### config.mk
export PLATFORM = asap7
export DESIGN_NAME = sprite_motion_ctrl
export DESIGN_NICKNAME = d
export VERILOG_FILES = /design/src/rtl/sprite_motion_ctrl_pkg.sv /design/src/rtl/sprite_motion_ctrl_btn_sync.sv /design/src/rtl/sprite_motion_ctrl.sv
export SDC_FILE = /design/constraint.sdc
export NUM_CORES = 1
export LEC_CHECK = 0
export BUFFER_PORTS_ARGS = -buffer_cell BUFx4_ASAP7_75t_R
export CAP_MARGIN = 30
export CORE_MARGIN = 1
export CORE_UTILIZATION = 55
export CORNER = TC
export DETAILED_ROUTE_END_ITERATION = 10
export HOLD_SLACK_MARGIN = 5.0
export PLACE_DENSITY_LB_ADDON = 0.08
export SYNTH_ARGS = -nofsm -noshare
export SYNTH_HDL_FRONTEND = slang
export SYNTH_SLANG_ARGS = --single-unit
### constraint.sdc
# times in ps, capacitances in fF
create_clock -name clk -period 523 [get_ports clk]
set_input_delay 104.6 -clock clk [delete_from_list [all_inputs] [get_ports clk]]
set_output_delay 104.6 -clock clk [all_outputs]
set_load 0.5 [all_outputs]
### src/rtl/sprite_motion_ctrl_pkg.sv
// sprite_motion_ctrl_pkg: shared direction/state encodings and wall-bound helpers
package sprite_motion_ctrl_pkg;
  typedef enum logic [2:0] {DIR_NONE, DIR_U, DIR_D, DIR_L, DIR_R} dir_t;
  typedef enum logic [1:0] {ST_IDLE, ST_HOLD, ST_REPEAT} state_t;
  function automatic int bound_lo(input int wall, input int half);
    return wall + half;
  endfunction
  function automatic int bound_hi(input int screen, input int wall, input int half);
    return screen - 1 - wall - half;
  endfunction
endpackage

### src/rtl/sprite_motion_ctrl_btn_sync.sv
// btn_sync: two-flop synchroniser for asynchronous button inputs
module btn_sync #(
  parameter int W = 4
) (
  input  logic         clk,
  input  logic         reset_n,
  input  logic [W-1:0] d,
  output logic [W-1:0] q
);
  logic [W-1:0] meta;
  always_ff @(posedge clk or negedge reset_n)
    if (!reset_n) {q, meta} <= '0;
    else {q, meta} <= {meta, d};
endmodule

### src/rtl/sprite_motion_ctrl.sv
// sprite_motion_ctrl: button-driven sprite stepping with hold/auto-repeat, wall clamp and pixel hit
module sprite_motion_ctrl
  import sprite_motion_ctrl_pkg::*;
#(
  parameter int SCREEN_W     = 640,
  parameter int SCREEN_H     = 480,
  parameter int POS_W        = 10,
  parameter int HALF         = 10,
  parameter int WALL         = 6,
  parameter int STEP         = 2,
  parameter int TICK_DIV     = 2097152,
  parameter int REPEAT_TICKS = 8,
  parameter int INIT_X       = 100,
  parameter int INIT_Y       = 240
) (
  input  logic             clk,
  input  logic             reset_n,
  input  logic             btn_u,
  input  logic             btn_d,
  input  logic             btn_l,
  input  logic             btn_r,
  input  logic             restart,
  input  logic             freeze,
  input  logic [POS_W-1:0] pix_x,
  input  logic [POS_W-1:0] pix_y,
  output logic [POS_W-1:0] pos_x,
  output logic [POS_W-1:0] pos_y,
  output logic             moving,
  output logic             bump,
  output logic [15:0]      step_count,
  output logic             in_sprite
);
  localparam int W1 = POS_W + 1;
  localparam int TW = $clog2(TICK_DIV);
  localparam int HCW = $clog2(REPEAT_TICKS + 1);
  localparam logic [POS_W:0] LO_X = W1'(bound_lo(WALL, HALF));
  localparam logic [POS_W:0] HI_X = W1'(bound_hi(SCREEN_W, WALL, HALF));
  localparam logic [POS_W:0] LO_Y = W1'(bound_lo(WALL, HALF));
  localparam logic [POS_W:0] HI_Y = W1'(bound_hi(SCREEN_H, WALL, HALF));
  localparam logic [POS_W:0] PS = W1'(STEP);
  localparam logic signed [POS_W:0] HS = W1'(HALF);
  localparam logic [TW-1:0] TMAX = TW'(TICK_DIV - 1);
  localparam logic [HCW-1:0] RELOAD = HCW'(REPEAT_TICKS);
  logic [3:0] btn_s;
  dir_t dir, cur_dir, cur_dir_n;
  state_t state, state_n;
  logic [TW-1:0] tick_cnt;
  logic [HCW-1:0] hold_cnt, hold_n;
  logic tick, step, at_bound, vert, hit;
  logic [POS_W-1:0] nxt_x, nxt_y;
  logic signed [POS_W:0] dx, dy;
  // Extended-width compare keeps pos+STEP from wrapping before the clamp
  function automatic logic [POS_W-1:0] clamp_step(input logic [POS_W-1:0] p, input logic up,
                                                  input logic [POS_W:0] lo, input logic [POS_W:0] hi);
    return up ? (({1'b0, p} + PS > hi) ? hi[POS_W-1:0] : p + PS[POS_W-1:0])
              : (({1'b0, p} < lo + PS) ? lo[POS_W-1:0] : p - PS[POS_W-1:0]);
  endfunction
  btn_sync #(.W(4)) u_sync (
    .clk    (clk),
    .reset_n(reset_n),
    .d      ({btn_u, btn_d, btn_l, btn_r}),
    .q      (btn_s)
  );
  assign tick = tick_cnt == TMAX;
  assign moving = state != ST_IDLE;
  always_comb begin
    dir = btn_s == 4'b1000 ? DIR_U : btn_s == 4'b0100 ? DIR_D :
          btn_s == 4'b0010 ? DIR_L : btn_s == 4'b0001 ? DIR_R : DIR_NONE;
    vert = dir == DIR_U || dir == DIR_D;
    nxt_x = vert ? pos_x : clamp_step(pos_x, dir == DIR_R, LO_X, HI_X);
    nxt_y = vert ? clamp_step(pos_y, dir == DIR_D, LO_Y, HI_Y) : pos_y;
    at_bound = nxt_x == pos_x && nxt_y == pos_y;
    dx = $signed({1'b0, pix_x}) - $signed({1'b0, pos_x});
    dy = $signed({1'b0, pix_y}) - $signed({1'b0, pos_y});
    hit = dx >= -HS && dx <= HS && dy >= -HS && dy <= HS;
  end
  always_comb begin
    state_n = state;
    hold_n = hold_cnt;
    cur_dir_n = cur_dir;
    step = 1'b0;
    if (dir == DIR_NONE) state_n = ST_IDLE;
    else if (state == ST_IDLE || dir != cur_dir) begin
      step = 1'b1;
      hold_n = RELOAD;
      cur_dir_n = dir;
      state_n = ST_HOLD;
    end else if (state == ST_HOLD) begin
      hold_n = tick ? hold_cnt - 1'b1 : hold_cnt;
      state_n = tick && hold_cnt == HCW'(1) ? ST_REPEAT : ST_HOLD;
    end else step = tick;
  end
  always_ff @(posedge clk or negedge reset_n)
    if (!reset_n) begin
      tick_cnt <= '0;
      state <= ST_IDLE;
      hold_cnt <= '0;
      cur_dir <= DIR_NONE;
      pos_x <= POS_W'(INIT_X);
      pos_y <= POS_W'(INIT_Y);
      bump <= 1'b0;
      step_count <= '0;
      in_sprite <= 1'b0;
    end else begin
      tick_cnt <= tick ? '0 : tick_cnt + 1'b1;
      state <= restart ? ST_IDLE : state_n;
      hold_cnt <= restart ? '0 : hold_n;
      cur_dir <= restart ? DIR_NONE : cur_dir_n;
      bump <= step && at_bound && !freeze && !restart;
      in_sprite <= hit;
      if (restart) begin
        pos_x <= POS_W'(INIT_X);
        pos_y <= POS_W'(INIT_Y);
      end else if (step && !freeze && !at_bound) begin
        pos_x <= nxt_x;
        pos_y <= nxt_y;
        step_count <= step_count + 1'b1;
      end
    end
endmodule

==> Yosys cells after proc, flatten, opt, wreduce, memory -nomap -nowiden <==
Cells that the tools add are included.
{ "word_totals": {"ff_bits": 76, "in_bits": 28} }
{ "classes": {"n_addsub": 11, "order_cmp": 8, "n_eq_ne": 14, "muxes": 33, "n_bitwise": 1, "reduce_logical": 26} }
{ "op_table": {"columns": ["operator", "n"], "rows": [
  ["10-bit 2-to-1 mux", 12],
  ["10-bit by 2-bit adder with 11-bit output (second input constant)", 2],
  ["11-bit by 5-bit >= comparator with 1-bit output (second input constant)", 2],
  ["11-bit by 5-bit less-or-equal comparator with 1-bit output (second input constant)", 2],
  ["10-bit by 10-bit subtractor with 11-bit output", 2],
  ["21-bit by 1-bit adder with 21-bit output (second input constant)", 1],
  ["21-bit == test (second input constant)", 1],
  ["21-bit 2-to-1 mux", 1],
  ["3-bit 2-to-1 mux", 7],
  ["10-bit by 2-bit adder with 10-bit output (second input constant)", 2],
  ["10-bit == test", 2],
  ["10-bit by 5-bit less-than comparator with 1-bit output (second input constant)", 2],
  ["4-bit 2-to-1 mux", 5],
  ["10-bit by 2-bit subtractor with 10-bit output (second input constant)", 2],
  ["16-bit by 1-bit adder with 16-bit output (second input constant)", 1],
  ["11-bit by 10-bit greater-than comparator with 1-bit output (second input constant)", 1],
  ["11-bit by 9-bit greater-than comparator with 1-bit output (second input constant)", 1],
  ["1-bit logical AND", 10],
  ["2-bit 2-to-1 mux", 5],
  ["4-bit by 1-bit == test with 1-bit output (second input constant)", 2],
  ["2-bit nonzero test", 3],
  ["3-bit nonzero test", 2],
  ["4-bit by 2-bit == test with 1-bit output (second input constant)", 1],
  ["4-bit by 3-bit == test with 1-bit output (second input constant)", 1],
  ["17 further kinds", 23]
]} }

==> Logic depth before layout (Yosys ltp) <==
Gate-level depths: netlist of the first run.
{ "logic_depth": {"word_depth": 14, "mapped_depth": 14} }

==> Modules after synthesis <==
From an unflattened synthesis of the first run, not the netlist that was laid out.
{ "hier_totals": {"hier_cells": 707, "area_unflattened_um2": 96.228} }
{ "modules_own_cells": {"columns": ["module", "n_inst", "cells_per_inst", "area_each_um2", "seq_area_each_um2"], "rows": [
  ["sprite_motion_ctrl", 1, 690, 92.568, 25.777],
  ["btn_sync", 1, 17, 3.660, 3.033]
]} }

==> Worst setup path after synthesis of the first run <==
No wires, ideal clock.
{ "synth_path": {"path_type": "reg-to-reg", "from": "register pos_y[1]", "to": "register in_sprite", "arrival_time_ps": 492.8, "required_time_ps": 504.2, "slack_ps": 11.5, "path_stages_with_launch": 15, "n_path_buf": 1, "path_cell_list": "DFFASRHQNx1 > BUFx2 > INVx1 > FAx1 > INVx1 > FAx1 > MAJx2 > MAJx2 > MAJx2 > MAJx2 > MAJx2 > MAJx2 > XOR2x2 > AND4x1 > OA22x2"} }
{ "synth_via": {"elab_chain_len": 4, "elab_cells_between_ends": 5, "classes_between": "add/sub: 1; order compare: 2; reduce/logical: 2"} }
{ "synth_lines": {"columns": ["item", "line", "text"], "rows": [
  ["start: declaration", "sprite_motion_ctrl.sv:27", "output logic [POS_W-1:0] pos_y,"],
  ["start signal: assignment", "sprite_motion_ctrl.sv:100", "pos_y <= POS_W'(INIT_Y);"],
  ["start signal: assignment", "sprite_motion_ctrl.sv:113", "pos_y <= POS_W'(INIT_Y);"],
  ["start signal: assignment", "sprite_motion_ctrl.sv:116", "pos_y <= nxt_y;"],
  ["10-bit by 10-bit subtractor with 11-bit output *", "sprite_motion_ctrl.sv:74", "dy = $signed({1'b0, pix_y}) - $signed({1'b0, pos_y});"],
  ["11-bit by 5-bit >= comparator with 1-bit output", "sprite_motion_ctrl.sv:75", "hit = dx >= -HS && dx <= HS && dy >= -HS && dy <= HS;"],
  ["1-bit logical AND", "sprite_motion_ctrl.sv:75", null],
  ["1-bit logical AND *", "sprite_motion_ctrl.sv:75", null],
  ["net hit", "sprite_motion_ctrl.sv:49", "logic tick, step, at_bound, vert, hit;"],
  ["end signal: assignment", "sprite_motion_ctrl.sv:110", "in_sprite <= hit;"],
  ["end: declaration", "sprite_motion_ctrl.sv:31", "output logic in_sprite"]
]} }
Mark *: on every way through the listed nets, which the timed path passes. The rest lies on a longest branch.
A chain may end at the register's enable or synchronous reset.

==> Worst setup path after layout of the first run <==
{ "layout_path": {"from": "register pos_x[5]", "to": "register step_count[10]"} }
{ "layout_via": {"elab_chain_len": 10, "elab_cells_between_ends": 14, "classes_between": "add/sub: 3; order compare: 2; eq/ne: 1; mux: 4; reduce/logical: 4"} }
{ "layout_lines": {"columns": ["item", "line", "text"], "rows": [
  ["start: declaration", "sprite_motion_ctrl.sv:26", "output logic [POS_W-1:0] pos_x,"],
  ["start signal: assignment", "sprite_motion_ctrl.sv:99", "pos_x <= POS_W'(INIT_X);"],
  ["start signal: assignment", "sprite_motion_ctrl.sv:112", "pos_x <= POS_W'(INIT_X);"],
  ["start signal: assignment", "sprite_motion_ctrl.sv:115", "pos_x <= nxt_x;"],
  ["10-bit by 2-bit adder with 11-bit output", "sprite_motion_ctrl.sv:55", "return up ? (({1'b0, p} + PS > hi) ? hi[POS_W-1:0] : p + PS[POS_W-1:0])"],
  ["11-bit by 10-bit greater-than comparator with 1-bit output", "sprite_motion_ctrl.sv:55", null],
  ["10-bit 2-to-1 mux (2 in series)", "sprite_motion_ctrl.sv:55", null],
  ["10-bit 2-to-1 mux", "sprite_motion_ctrl.sv:70", "nxt_x = vert ? pos_x : clamp_step(pos_x, dir == DIR_R, LO_X, HI_X);"],
  ["10-bit == test *", "sprite_motion_ctrl.sv:72", "at_bound = nxt_x == pos_x && nxt_y == pos_y;"],
  ["1-bit logical AND *", "sprite_motion_ctrl.sv:72", null],
  ["1-bit zero test *", "sprite_motion_ctrl.sv:114", "end else if (step && !freeze && !at_bound) begin"],
  ["1-bit logical AND *", "sprite_motion_ctrl.sv:114", null],
  ["2-bit AND reduction (no source line) *", null, null],
  ["end signal: assignment", "sprite_motion_ctrl.sv:117", "step_count <= step_count + 1'b1;"],
  ["end: declaration", "sprite_motion_ctrl.sv:30", "output logic [15:0] step_count,"]
]} }
Mark *: on every way between the ends. The rest lies on a longest branch, timed or not.

==> summary.txt, run 1 <==
Floorplanning
  • Chip width: 15.0 µm
  • # rows: 47
  • Die height: 15.0 µm
  • # IOs: 67
  • Die area: 225 µm²
  • Core area: 164 µm²
  • Initial Utilization: 56.4%

Route
  • Post-route DRC: 0
  • M3 routed WL: 1030 µm
  • Vias per cell: 7.64
  • WL M4: 175 µm
  • Highest metal used: M5
  • Via count: 7171
  • Wire per inst: 2.10 µm
  • Initial DRC count: 147
  • Final ANT Viol Nets: 0
  • Total Routed Length: 1970 µm
  • WL M2: 719 µm
  • Drt pass-1 iters: 4

Worst setup path
  • Setup CP Type: reg2reg
  • CP startpoint kind: register
  • R2R Setup Slk: 18 ps
  • Crit path DAT: 553 ps
  • Worst reg2reg path endpoint: step_count[10]
  • Reg-to-reg startpoint: pos_x[5]
  • Crit path required time: 570 ps
  • Critical Path Fanout Max: 18
  • End point of the critical path: step_count[10]
  • CP startpoint: pos_x[5]
  • CP Capture Type: register
  • Reg2reg path depth: 11

Yosys
  • Post-synthesis adder-cell area fraction: 3.85%
  • Mapped cell area: 92.8 µm²
  • Post-synthesis compound-gate area fraction: 19.4%
  • Post-synth top area share: 31.1%
  • Main area contributors after synthesis: DFFASRHQNx1 (31%), XNOR2x2 (9.3%), XOR2x2 (4.1%)
  • Post-Syn Area per Cell: 0.135 µm²
  • Synth Flop Type: DFFASRHQNx1
  • Sequential cell area fraction in the yosys report: 31.1%
  • Simple-Gate Fraction of Synth Area: 25.3%
  • Cells after Synth: 686
  • FFs w/ async S/R, synth: 100%
  • Largest family of logic cells by synthesized area: simple AND/OR/NAND/NOR gates
  • XOR/XNOR Fraction of Synth Area: 13.5%
  • Flops & latches, synth: 76
  • Post-synthesis cell type count: 43
  • Top cell type by total area after synthesis: DFFASRHQNx1
  • Synth warn: 1

GRT
  • GRT Resource Usage Total: 10.7%
  • Largest net degree at the start of global routing: 57
  • Number of global-route vias before repair: 6608
  • Total grt overflow: 0
  • First-pass GRT wire length: 3180 µm

Worst hold path
  • Worst hold path class: reg2reg

Layout
  • Fill count: 891
  • Ant. Diodes: 0
  • Design area: 108 µm²
  • Synth-to-Final Area Change: 16.3%
  • Share of cells above drive strength 1: 39.8%
  • Finished Core Util: 65.6%
  • Nets: 872
  • Fin cells: 939

Clock network
  • Reg clk slew, reported paths: 25 ps
  • Total CTS buffers: 9
  • Clock Path Buffers: 2
  • CTS tree: done
  • Clock Tree Root: BUFx4
  • H-tree levels: 3
  • CTS Sinks: 76
  • Worst-Skew Late Latency: 65 ps
  • Post-cts sizing count: 0
  • Post-CTS Setup Bufs: 0
  • Hold-fix buffers, CTS: 0

Power
  • Leak: 0.0953 µW
  • PwrDens: 3540 nW/µm²
  • Worst VDD drop: 1.41 mV

Place
  • RePlAce Congestion: 0.551
  • HPWL after DPL: 1530 µm
  • IO Port Bufs: 66
  • Post-Place Cells: 923
  • Placed instance area: 106 µm²

Timing
  • Fmax achieved: 1980 MHz
  • Final clock period utilization by the worst path: 96.6%
  • Final setup TNS: 0 ps
  • Rel. slew slack: 55.6%
  • Crit path time final: 505 ps
  • Measured slew at the worst slew-check pin: 142 ps
  • Max-slew violations: 0
  • RSZ-0062 raised after global routing: no
  • Clock Skew: 5.13 ps
  • Final Setup Violations: 0
  • Final hold viol count: 0

Run
  • Max-cap violation count: 0

Outcome
  • Status: finished, final reports clean
[per-layer routing]
metal  vias to the layer above  global-route usage (%)
M4                          56                    2.13
M6                           0                       0
M7                           -                       0
M3                         445                    22.9
M1                        2666                       -
M5                           0                    2.60
M2                        4004                    24.2
[worst min-delay path by stage]
stage / start / to / slack [ps] / depth (start not counted)
6_report: u_sync.meta[3] / u_sync.q[3] / 41 / 1
3_5_place_dp: u_sync.meta[1] / u_sync.q[1] / 47 / 1
5_1_grt: btn_r / u_sync.meta[0] / 42 / 1
4_1_cts: u_sync.meta[3] / u_sync.q[3] / 42 / 1
2_1_floorplan: u_sync.meta[0] / u_sync.q[0] / 47 / 1
3_3_place_gp: u_sync.meta[3] / u_sync.q[3] / 48 / 1
[critical path, stage by stage, from the launching register on]
cell and delay [ps]:
DFFASRHQNx1 89, OR2x2 35, AOI221x1 39, BUFx3 38, AND3x1 19, AO21x1 28, OR4x1 37, OR4x1 38
OR4x1 59, BUFx6f 36, AND5x1 32, XNOR2x2 29
[synthesized netlist by cell type, types with 3 or more instances]
| master | n |
|---|---|
| FAx1 | 4 |
| MAJx2 | 21 |
| NAND3x1 | 5 |
| NAND2x1 | 22 |
| AOI22x1 | 3 |
| OR4x1 | 24 |
| INVx1 | 70 |
| AND3x1 | 30 |
| OA21x2 | 28 |
| OAI21x1 | 16 |
| AND5x1 | 9 |
| DFFASRHQNx1 | 76 |
| NOR2x1 | 18 |
| AND2x2 | 34 |
| XNOR2x2 | 54 |
| AO21x1 | 43 |
| OR2x2 | 15 |
| AND4x1 | 28 |
| OA211x2 | 24 |
| OR3x1 | 36 |
| OR5x1 | 12 |
| AO221x1 | 5 |
| AOI211x1 | 5 |
| AO32x1 | 4 |
| BUFx3 | 5 |
| BUFx2 | 34 |
| AOI21x1 | 9 |
| AOI221x1 | 6 |
| XOR2x2 | 24 |
| NOR3x1 | 5 |
[power by group]
group | leakage [µW] | internal, µW | switching (µW) | total (µW)
clock | 0.00194 | 45.3 | 62.9 | 108
sequential | 0.0126 | 132 | 11.0 | 143
combinational | 0.0808 | 69.5 | 61.0 | 131
[cells by family after synthesis]
group	count (synthesis)
other cells	1
compound gates	153
fa+ha+maj	25
xor+xnor	78
buf+inv	112
flops	76
simple gates	241
[layout by cell type, fill, tap and decap left out, types with 3 or more instances in the layout]
cell type / instances
DFFASRHQNx1: 76
TIEHIx1: 76
BUFx4: 75
INVx1: 70
XNOR2x2: 54
AO21x1: 43
BUFx3: 40
OR3x1: 36
AND2x2: 34
AND3x1: 30
OA21x2: 28
AND4x1: 28
XOR2x2: 24
OA211x2: 24
OR4x1: 24
NAND2x1: 22
MAJx2: 21
NOR2x1: 18
OAI21x1: 16
OR2x2: 15
OR5x1: 12
AND5x1: 9
AOI21x1: 9
AOI221x1: 6
NOR3x1: 5
AO221x1: 5
NAND3x1: 5
AOI211x1: 5
AO32x1: 4
FAx1: 4
INVx3: 3
AOI22x1: 3
BUFx6f: 3
[metrics by stage]
stage          worst slack (ps)  hold slack [ps]  total power (µW)
2_1_floorplan              11.5             46.6               241
3_3_place_gp               19.0             47.6               275
3_5_place_dp               11.1             47.5               277
4_1_cts                    20.7             42.0               383
5_1_grt                    3.91             42.1               396
6_report                   17.9             41.1               382
[state kept, by name (all words and copies together) (netlist names)]
register,cells
state,2
u_sync.q,4
bump,1
u_sync.meta,4
in_sprite,1
tick_cnt,21
step_count,16
hold_cnt,4
cur_dir,3
pos_y,10
pos_x,10
[area by class of cell]
| class | count | area (µm²) | share of cell area (%) |
|---|---|---|---|
| clock inverter | 5 | 0.423 | 0.392 |
| tap | 94 | 2.74 | 2.54 |
| clock buffer | 11 | 1.20 | 1.11 |
| inverter | 71 | 3.13 | 2.91 |
| timing repair buffer | 109 | 10.7 | 9.89 |
| tie | 76 | 3.32 | 3.08 |
| sequential | 76 | 28.8 | 26.7 |
| multi-input combinational | 497 | 57.6 | 53.4 |
Note: power is estimated with default switching activity, not from simulation.
==> run 2: changes to the inputs <==
--- a/config.mk
+++ b/config.mk
@@ -13,6 +13,7 @@
 export DETAILED_ROUTE_END_ITERATION = 10
 export HOLD_SLACK_MARGIN = 5.0
 export PLACE_DENSITY_LB_ADDON = 0.08
+export RECOVER_POWER = 25
 export SYNTH_ARGS = -nofsm -noshare
 export SYNTH_HDL_FRONTEND = slang
 export SYNTH_SLANG_ARGS = --single-unit
==> summary.txt, run 2 (synthesized netlist as in run 1, its figures left out) <==
Layout
  • Max reg flops: 21
  • Fin cells: 939
  • Ant. Diodes: 0
  • Reg with most FFs: tick_cnt
  • Share of cells above drive strength 1: 39.8%
  • Nets: 872
  • Finished Core Util: 65.6%
  • Biggest regs: tick_cnt (21), step_count (16)
  • Synth-to-Final Area Change: 16.3%
  • Most frequent cells in the layout: DFFASRHQNx1 (76), TIEHIx1 (76), BUFx4 (74), INVx1 (70), XNOR2x2 (54)

Timing
  • Final clock period utilization by the worst path: 96.6%
  • Fmax achieved: 1980 MHz
  • Final Setup Violations: 0
  • Crit path time final: 505 ps
  • Max-slew violations: 0
  • RSZ-0062 raised after global routing: no
  • Final setup TNS: 0 ps
  • Measured slew at the worst slew-check pin: 257 ps
  • Clock Skew: 5.13 ps
  • Final hold viol count: 0
  • Rel. slew slack: 19.8%
  • Hold WS: 41.1 ps

Worst setup path
  • CP delay by family, top: simple AND/OR/NAND/NOR gates
  • Crit path buffers/inverters: 2
  • Critical-path cell list: OR2x2 -> AOI221x1 -> BUFx3 -> AND3x1 -> AO21x1 -> OR4x1 -> OR4x1 -> OR4x1 -> BUFx6f -> AND5x1 -> XNOR2x2
  • CP Capture Type: register
  • Setup CP Type: reg2reg
  • Critical Path Fanout Max: 18
  • Crit path required time: 570 ps
  • Most used cell, CP: OR4x1
  • Max incr delay on CP: 89 ps
  • Crit path DAT: 553 ps
  • Slowest stage cell on the critical path: DFFASRHQNx1
  • CP startpoint kind: register

Clock network
  • Clock Tree Root: BUFx4
  • Total CTS buffers: 9
  • Post-CTS Setup Bufs: 0
  • Reg clk slew, reported paths: 25 ps
  • Post-cts sizing count: 0
  • CTS tree: done
  • Hold-fix buffers, CTS: 0
  • Worst-Skew Late Latency: 65 ps
  • H-tree levels: 3
  • Clock Path Buffers: 2
  • CTS Sinks: 76

Power
  • Leak: 0.0953 µW
  • Worst VDD drop: 1.41 mV
  • PwrDens: 3540 nW/µm²

Floorplanning
  • Initial Utilization: 56.4%
  • Die area: 225 µm²
  • Die height: 15.0 µm
  • # IOs: 67
  • Core area: 164 µm²
  • # rows: 47
  • Chip width: 15.0 µm

Run
  • Max-cap violation count: 0

Route
  • WL M2: 719 µm
  • Initial DRC count: 147
  • Drt pass-1 iters: 4
  • M3 routed WL: 1030 µm
  • WL M4: 175 µm
  • Total Routed Length: 1970 µm
  • Final ANT Viol Nets: 0
  • Vias per cell: 7.64
  • Post-route DRC: 0
  • Via count: 7170
  • Wire per inst: 2.10 µm

Worst hold path
  • Worst hold path class: reg2reg

GRT
  • Total grt overflow: 0
  • GRT Resource Usage Total: 10.7%
  • First-pass GRT wire length: 3180 µm
  • Number of global-route vias before repair: 6608
  • Largest net degree at the start of global routing: 57

Outcome
  • Status: finished, final reports clean

Place
  • Post-Place Cells: 923
  • RePlAce Congestion: 0.551
  • HPWL after DPL: 1530 µm
  • IO Port Bufs: 66
[run 2: cell count changes in the layout (fill, tap and decap cells not counted)]
cell,before,now
BUFx2,1,2
BUFx4,75,74
[run 2: final timing paths]
kind / startpoint / depth (start not counted) / slack (ps) / end
worst max-delay path: pos_x[5] / 11 / 18 / step_count[10]
worst min-delay path: u_sync.meta[3] / 1 / 41 / u_sync.q[3]
worst max register to register: pos_x[5] / 11 / 18 / step_count[10]
worst min register to register: u_sync.meta[3] / 1 / 41 / u_sync.q[3]
max in group asynchronous: reset_n / 2 / 302 / pos_y[0]
min in group asynchronous: reset_n / 1 / 89 / step_count[10]
[run 2: final cells by class]
class | count | area (µm²)
multi-input cells | 497 | 57.6
fillers | 891 | 56.6
flip-flops and latches | 76 | 28.8
repair buffers | 109 | 10.6
tie cells | 76 | 3.32
inverters | 71 | 3.13
well taps | 94 | 2.74
clock buffers | 11 | 1.20
clock inverters | 5 | 0.423
[run 2: where the power goes]
| group | internal (µW) | switching (µW) | leakage [µW] | total, µW |
|---|---|---|---|---|
| sequential | 132 | 11.0 | 0.0126 | 143 |
| combinational | 69.4 | 61.0 | 0.0807 | 131 |
| clock | 45.3 | 62.9 | 0.00194 | 108 |
| total | 247 | 135 | 0.0953 | 382 |
[run 2: worst reg2reg max path, stage by stage (launching register included)]
cell and delay [ps]:
DFFASRHQNx1 89, OR2x2 36, AOI221x1 39, BUFx3 39, AND3x1 19, AO21x1 28
OR4x1 38, OR4x1 38, OR4x1 59, BUFx6f 36, AND5x1 37, XNOR2x2 29
[run 2: per-layer routing]
layer  GRT usage (%)  vias up  part of all wire, %
M1                 -     2666                    -
M2              24.2     4003                   36
M3              22.9      445                   52
M4              2.13       56                  8.9
M5              2.60        0                  2.6
M6                 0        0                    0
M7                 0        -                    0
[run 2: through the flow]
stage / power (µW) / area [µm²] / setup WS (ps)
6_report: 382 / 108 / 17.9
5_1_grt: 396 / 108 / 3.91
4_1_cts: 383 / 108 / 20.7
3_5_place_dp: 277 / 106 / 11.1
3_3_place_gp: 275 / 106 / 19.0
2_1_floorplan: 241 / 96.0 / 11.5
==> run 3: changes to the inputs <==
--- a/config.mk
+++ b/config.mk
@@ -12,7 +12,7 @@
 export CORNER = TC
 export DETAILED_ROUTE_END_ITERATION = 10
 export HOLD_SLACK_MARGIN = 5.0
-export PLACE_DENSITY_LB_ADDON = 0.08
+export PLACE_DENSITY = 0.79
 export RECOVER_POWER = 25
 export SYNTH_ARGS = -nofsm -noshare
 export SYNTH_HDL_FRONTEND = slang
==> summary.txt, run 3 (synthesized netlist as in run 1, its figures left out) <==
Outcome
  • Status: finished with violations
  • Failing checks: slew limit

Route
  • WL M2: 703 µm
  • WL M4: 222 µm
  • Via count: 7223
  • Drt pass-1 iters: 4
  • M3 routed WL: 1040 µm
  • Vias per cell: 7.73
  • Initial DRC count: 328
  • Highest metal used: M5
  • Final ANT Viol Nets: 0
  • Total Routed Length: 2010 µm
  • Post-route DRC: 0
  • Wire per inst: 2.15 µm

Worst setup path
  • Crit path DAT: 566 ps
  • Slowest stage cell on the critical path: DFFASRHQNx1
  • Max incr delay on CP: 95 ps
  • Reg-to-reg startpoint: pos_x[1]
  • Reg2reg path depth: 10
  • Critical Path Fanout Max: 16
  • CP delay by family, top: simple AND/OR/NAND/NOR gates
  • Crit path required time: 573 ps
  • Worst path depth: 10
  • Most used cell, CP: OR4x1
  • CP startpoint: pos_x[1]
  • R2R Setup Slk: 6 ps
  • CP startpoint kind: register
  • CP Capture Type: register
  • Critical-path cell list: OR3x1 -> AOI221x1 -> OA21x2 -> OA211x2 -> OR5x1 -> OR4x1 -> OR4x1 -> BUFx3 -> AND5x1 -> XNOR2x2
  • Setup CP Type: reg2reg
  • Worst reg2reg path endpoint: step_count[10]
  • Crit path buffers/inverters: 1
  • End point of the critical path: step_count[10]

Power
  • PwrDens: 3620 nW/µm²
  • Leak: 0.0946 µW
  • Worst VDD drop: 1.29 mV
  • Final Total Pwr: 392 µW

Clock network
  • CTS tree: done
  • Post-cts sizing count: 0
  • Total CTS buffers: 9
  • H-tree levels: 3
  • Reg clk slew, reported paths: 30 ps
  • Clock Path Buffers: 2
  • Hold-fix buffers, CTS: 0
  • CTS Sinks: 76
  • Worst-Skew Late Latency: 67 ps
  • Clock Tree Root: BUFx4
  • Post-CTS Setup Bufs: 0

Floorplanning
  • Die area: 225 µm²
  • Chip width: 15.0 µm
  • Core area: 164 µm²
  • Initial Utilization: 56.4%
  • # rows: 47
  • # IOs: 67
  • Die height: 15.0 µm

Layout
  • Fill count: 827
  • Nets: 868
  • Area of the multi-input gates: 57.6 µm²
  • Max reg flops: 21
  • Share of cells above drive strength 1: 39.5%
  • Reg with most FFs: tick_cnt
  • Design area: 108 µm²
  • Sequential Area: 28.8 µm²
  • Biggest regs: tick_cnt (21), step_count (16)
  • Synth-to-Final Area Change: 16.6%
  • Most frequent cells in the layout: DFFASRHQNx1 (76), TIEHIx1 (76), BUFx4 (74), INVx1 (70), XNOR2x2 (54)
  • Finished Core Util: 65.8%
  • Ant. Diodes: 0

Place
  • Placed instance area: 106 µm²
  • IO Port Bufs: 66
  • HPWL after DPL: 1540 µm
  • RePlAce Congestion: 0.569

Timing
  • Crit path time final: 517 ps
  • Measured slew at the worst slew-check pin: 351 ps
  • RSZ-0062 raised after global routing: no
  • Max-slew violations: 77
  • Final Setup Violations: 0
  • Fmax achieved: 1940 MHz
  • Clock Skew: 5.42 ps
  • Rel. slew slack: -9.84%
  • Final setup TNS: 0 ps
  • Final hold viol count: 0
  • Final clock period utilization by the worst path: 98.8%

GRT
  • Total grt overflow: 0
  • First-pass GRT wire length: 3220 µm
  • Number of global-route vias before repair: 6638
  • Largest net degree at the start of global routing: 77
  • GRT Resource Usage Total: 10.9%

Run
  • Max-cap violation count: 0

Worst hold path
  • Worst hold path class: in2reg
[run 3: layout make-up]
type                       instances  share of cell area [%]
clock buffer                      10                    1.04
inverter                          71                    2.90
tap                               94                    2.53
tie                               76                    3.07
multi-input combinational        497                    53.2
sequential                        76                    26.6
clock inverter                     6                    1.17
timing repair buffer             105                    9.45
[run 3: power by group]
| group | total [µW] | switching, µW | internal, µW |
|---|---|---|---|
| sequential | 143 | 11.0 | 132 |
| clock | 118 | 71.5 | 46.7 |
| combinational | 131 | 61.6 | 68.9 |
| total | 392 | 144 | 248 |
[run 3: worst min path at each step]
stage	to	cells after the start	startpoint
2_1_floorplan	u_sync.q[0]	1	u_sync.meta[0]
3_3_place_gp	u_sync.q[3]	1	u_sync.meta[3]
3_5_place_dp	u_sync.q[0]	1	u_sync.meta[0]
4_1_cts	u_sync.meta[2]	1	btn_d
5_1_grt	u_sync.meta[2]	1	btn_d
6_report	u_sync.meta[2]	1	btn_d
[run 3: per-layer routing]
metal	vias up	track usage, %
M1	2658	-
M2	3963	25.3
M3	553	23.0
M4	49	1.85
M5	0	2.74
M6	0	0
M7	-	0
[run 3: metrics by stage]
stage	hold WS, ps	setup WS [ps]	cells
global placement	46.6	18.8	919
detailed placement	47.2	16.3	919
finish	42.8	6.45	935
floorplan	46.6	11.5	761
CTS	41.4	16.4	935
global route	37.1	3.10	935
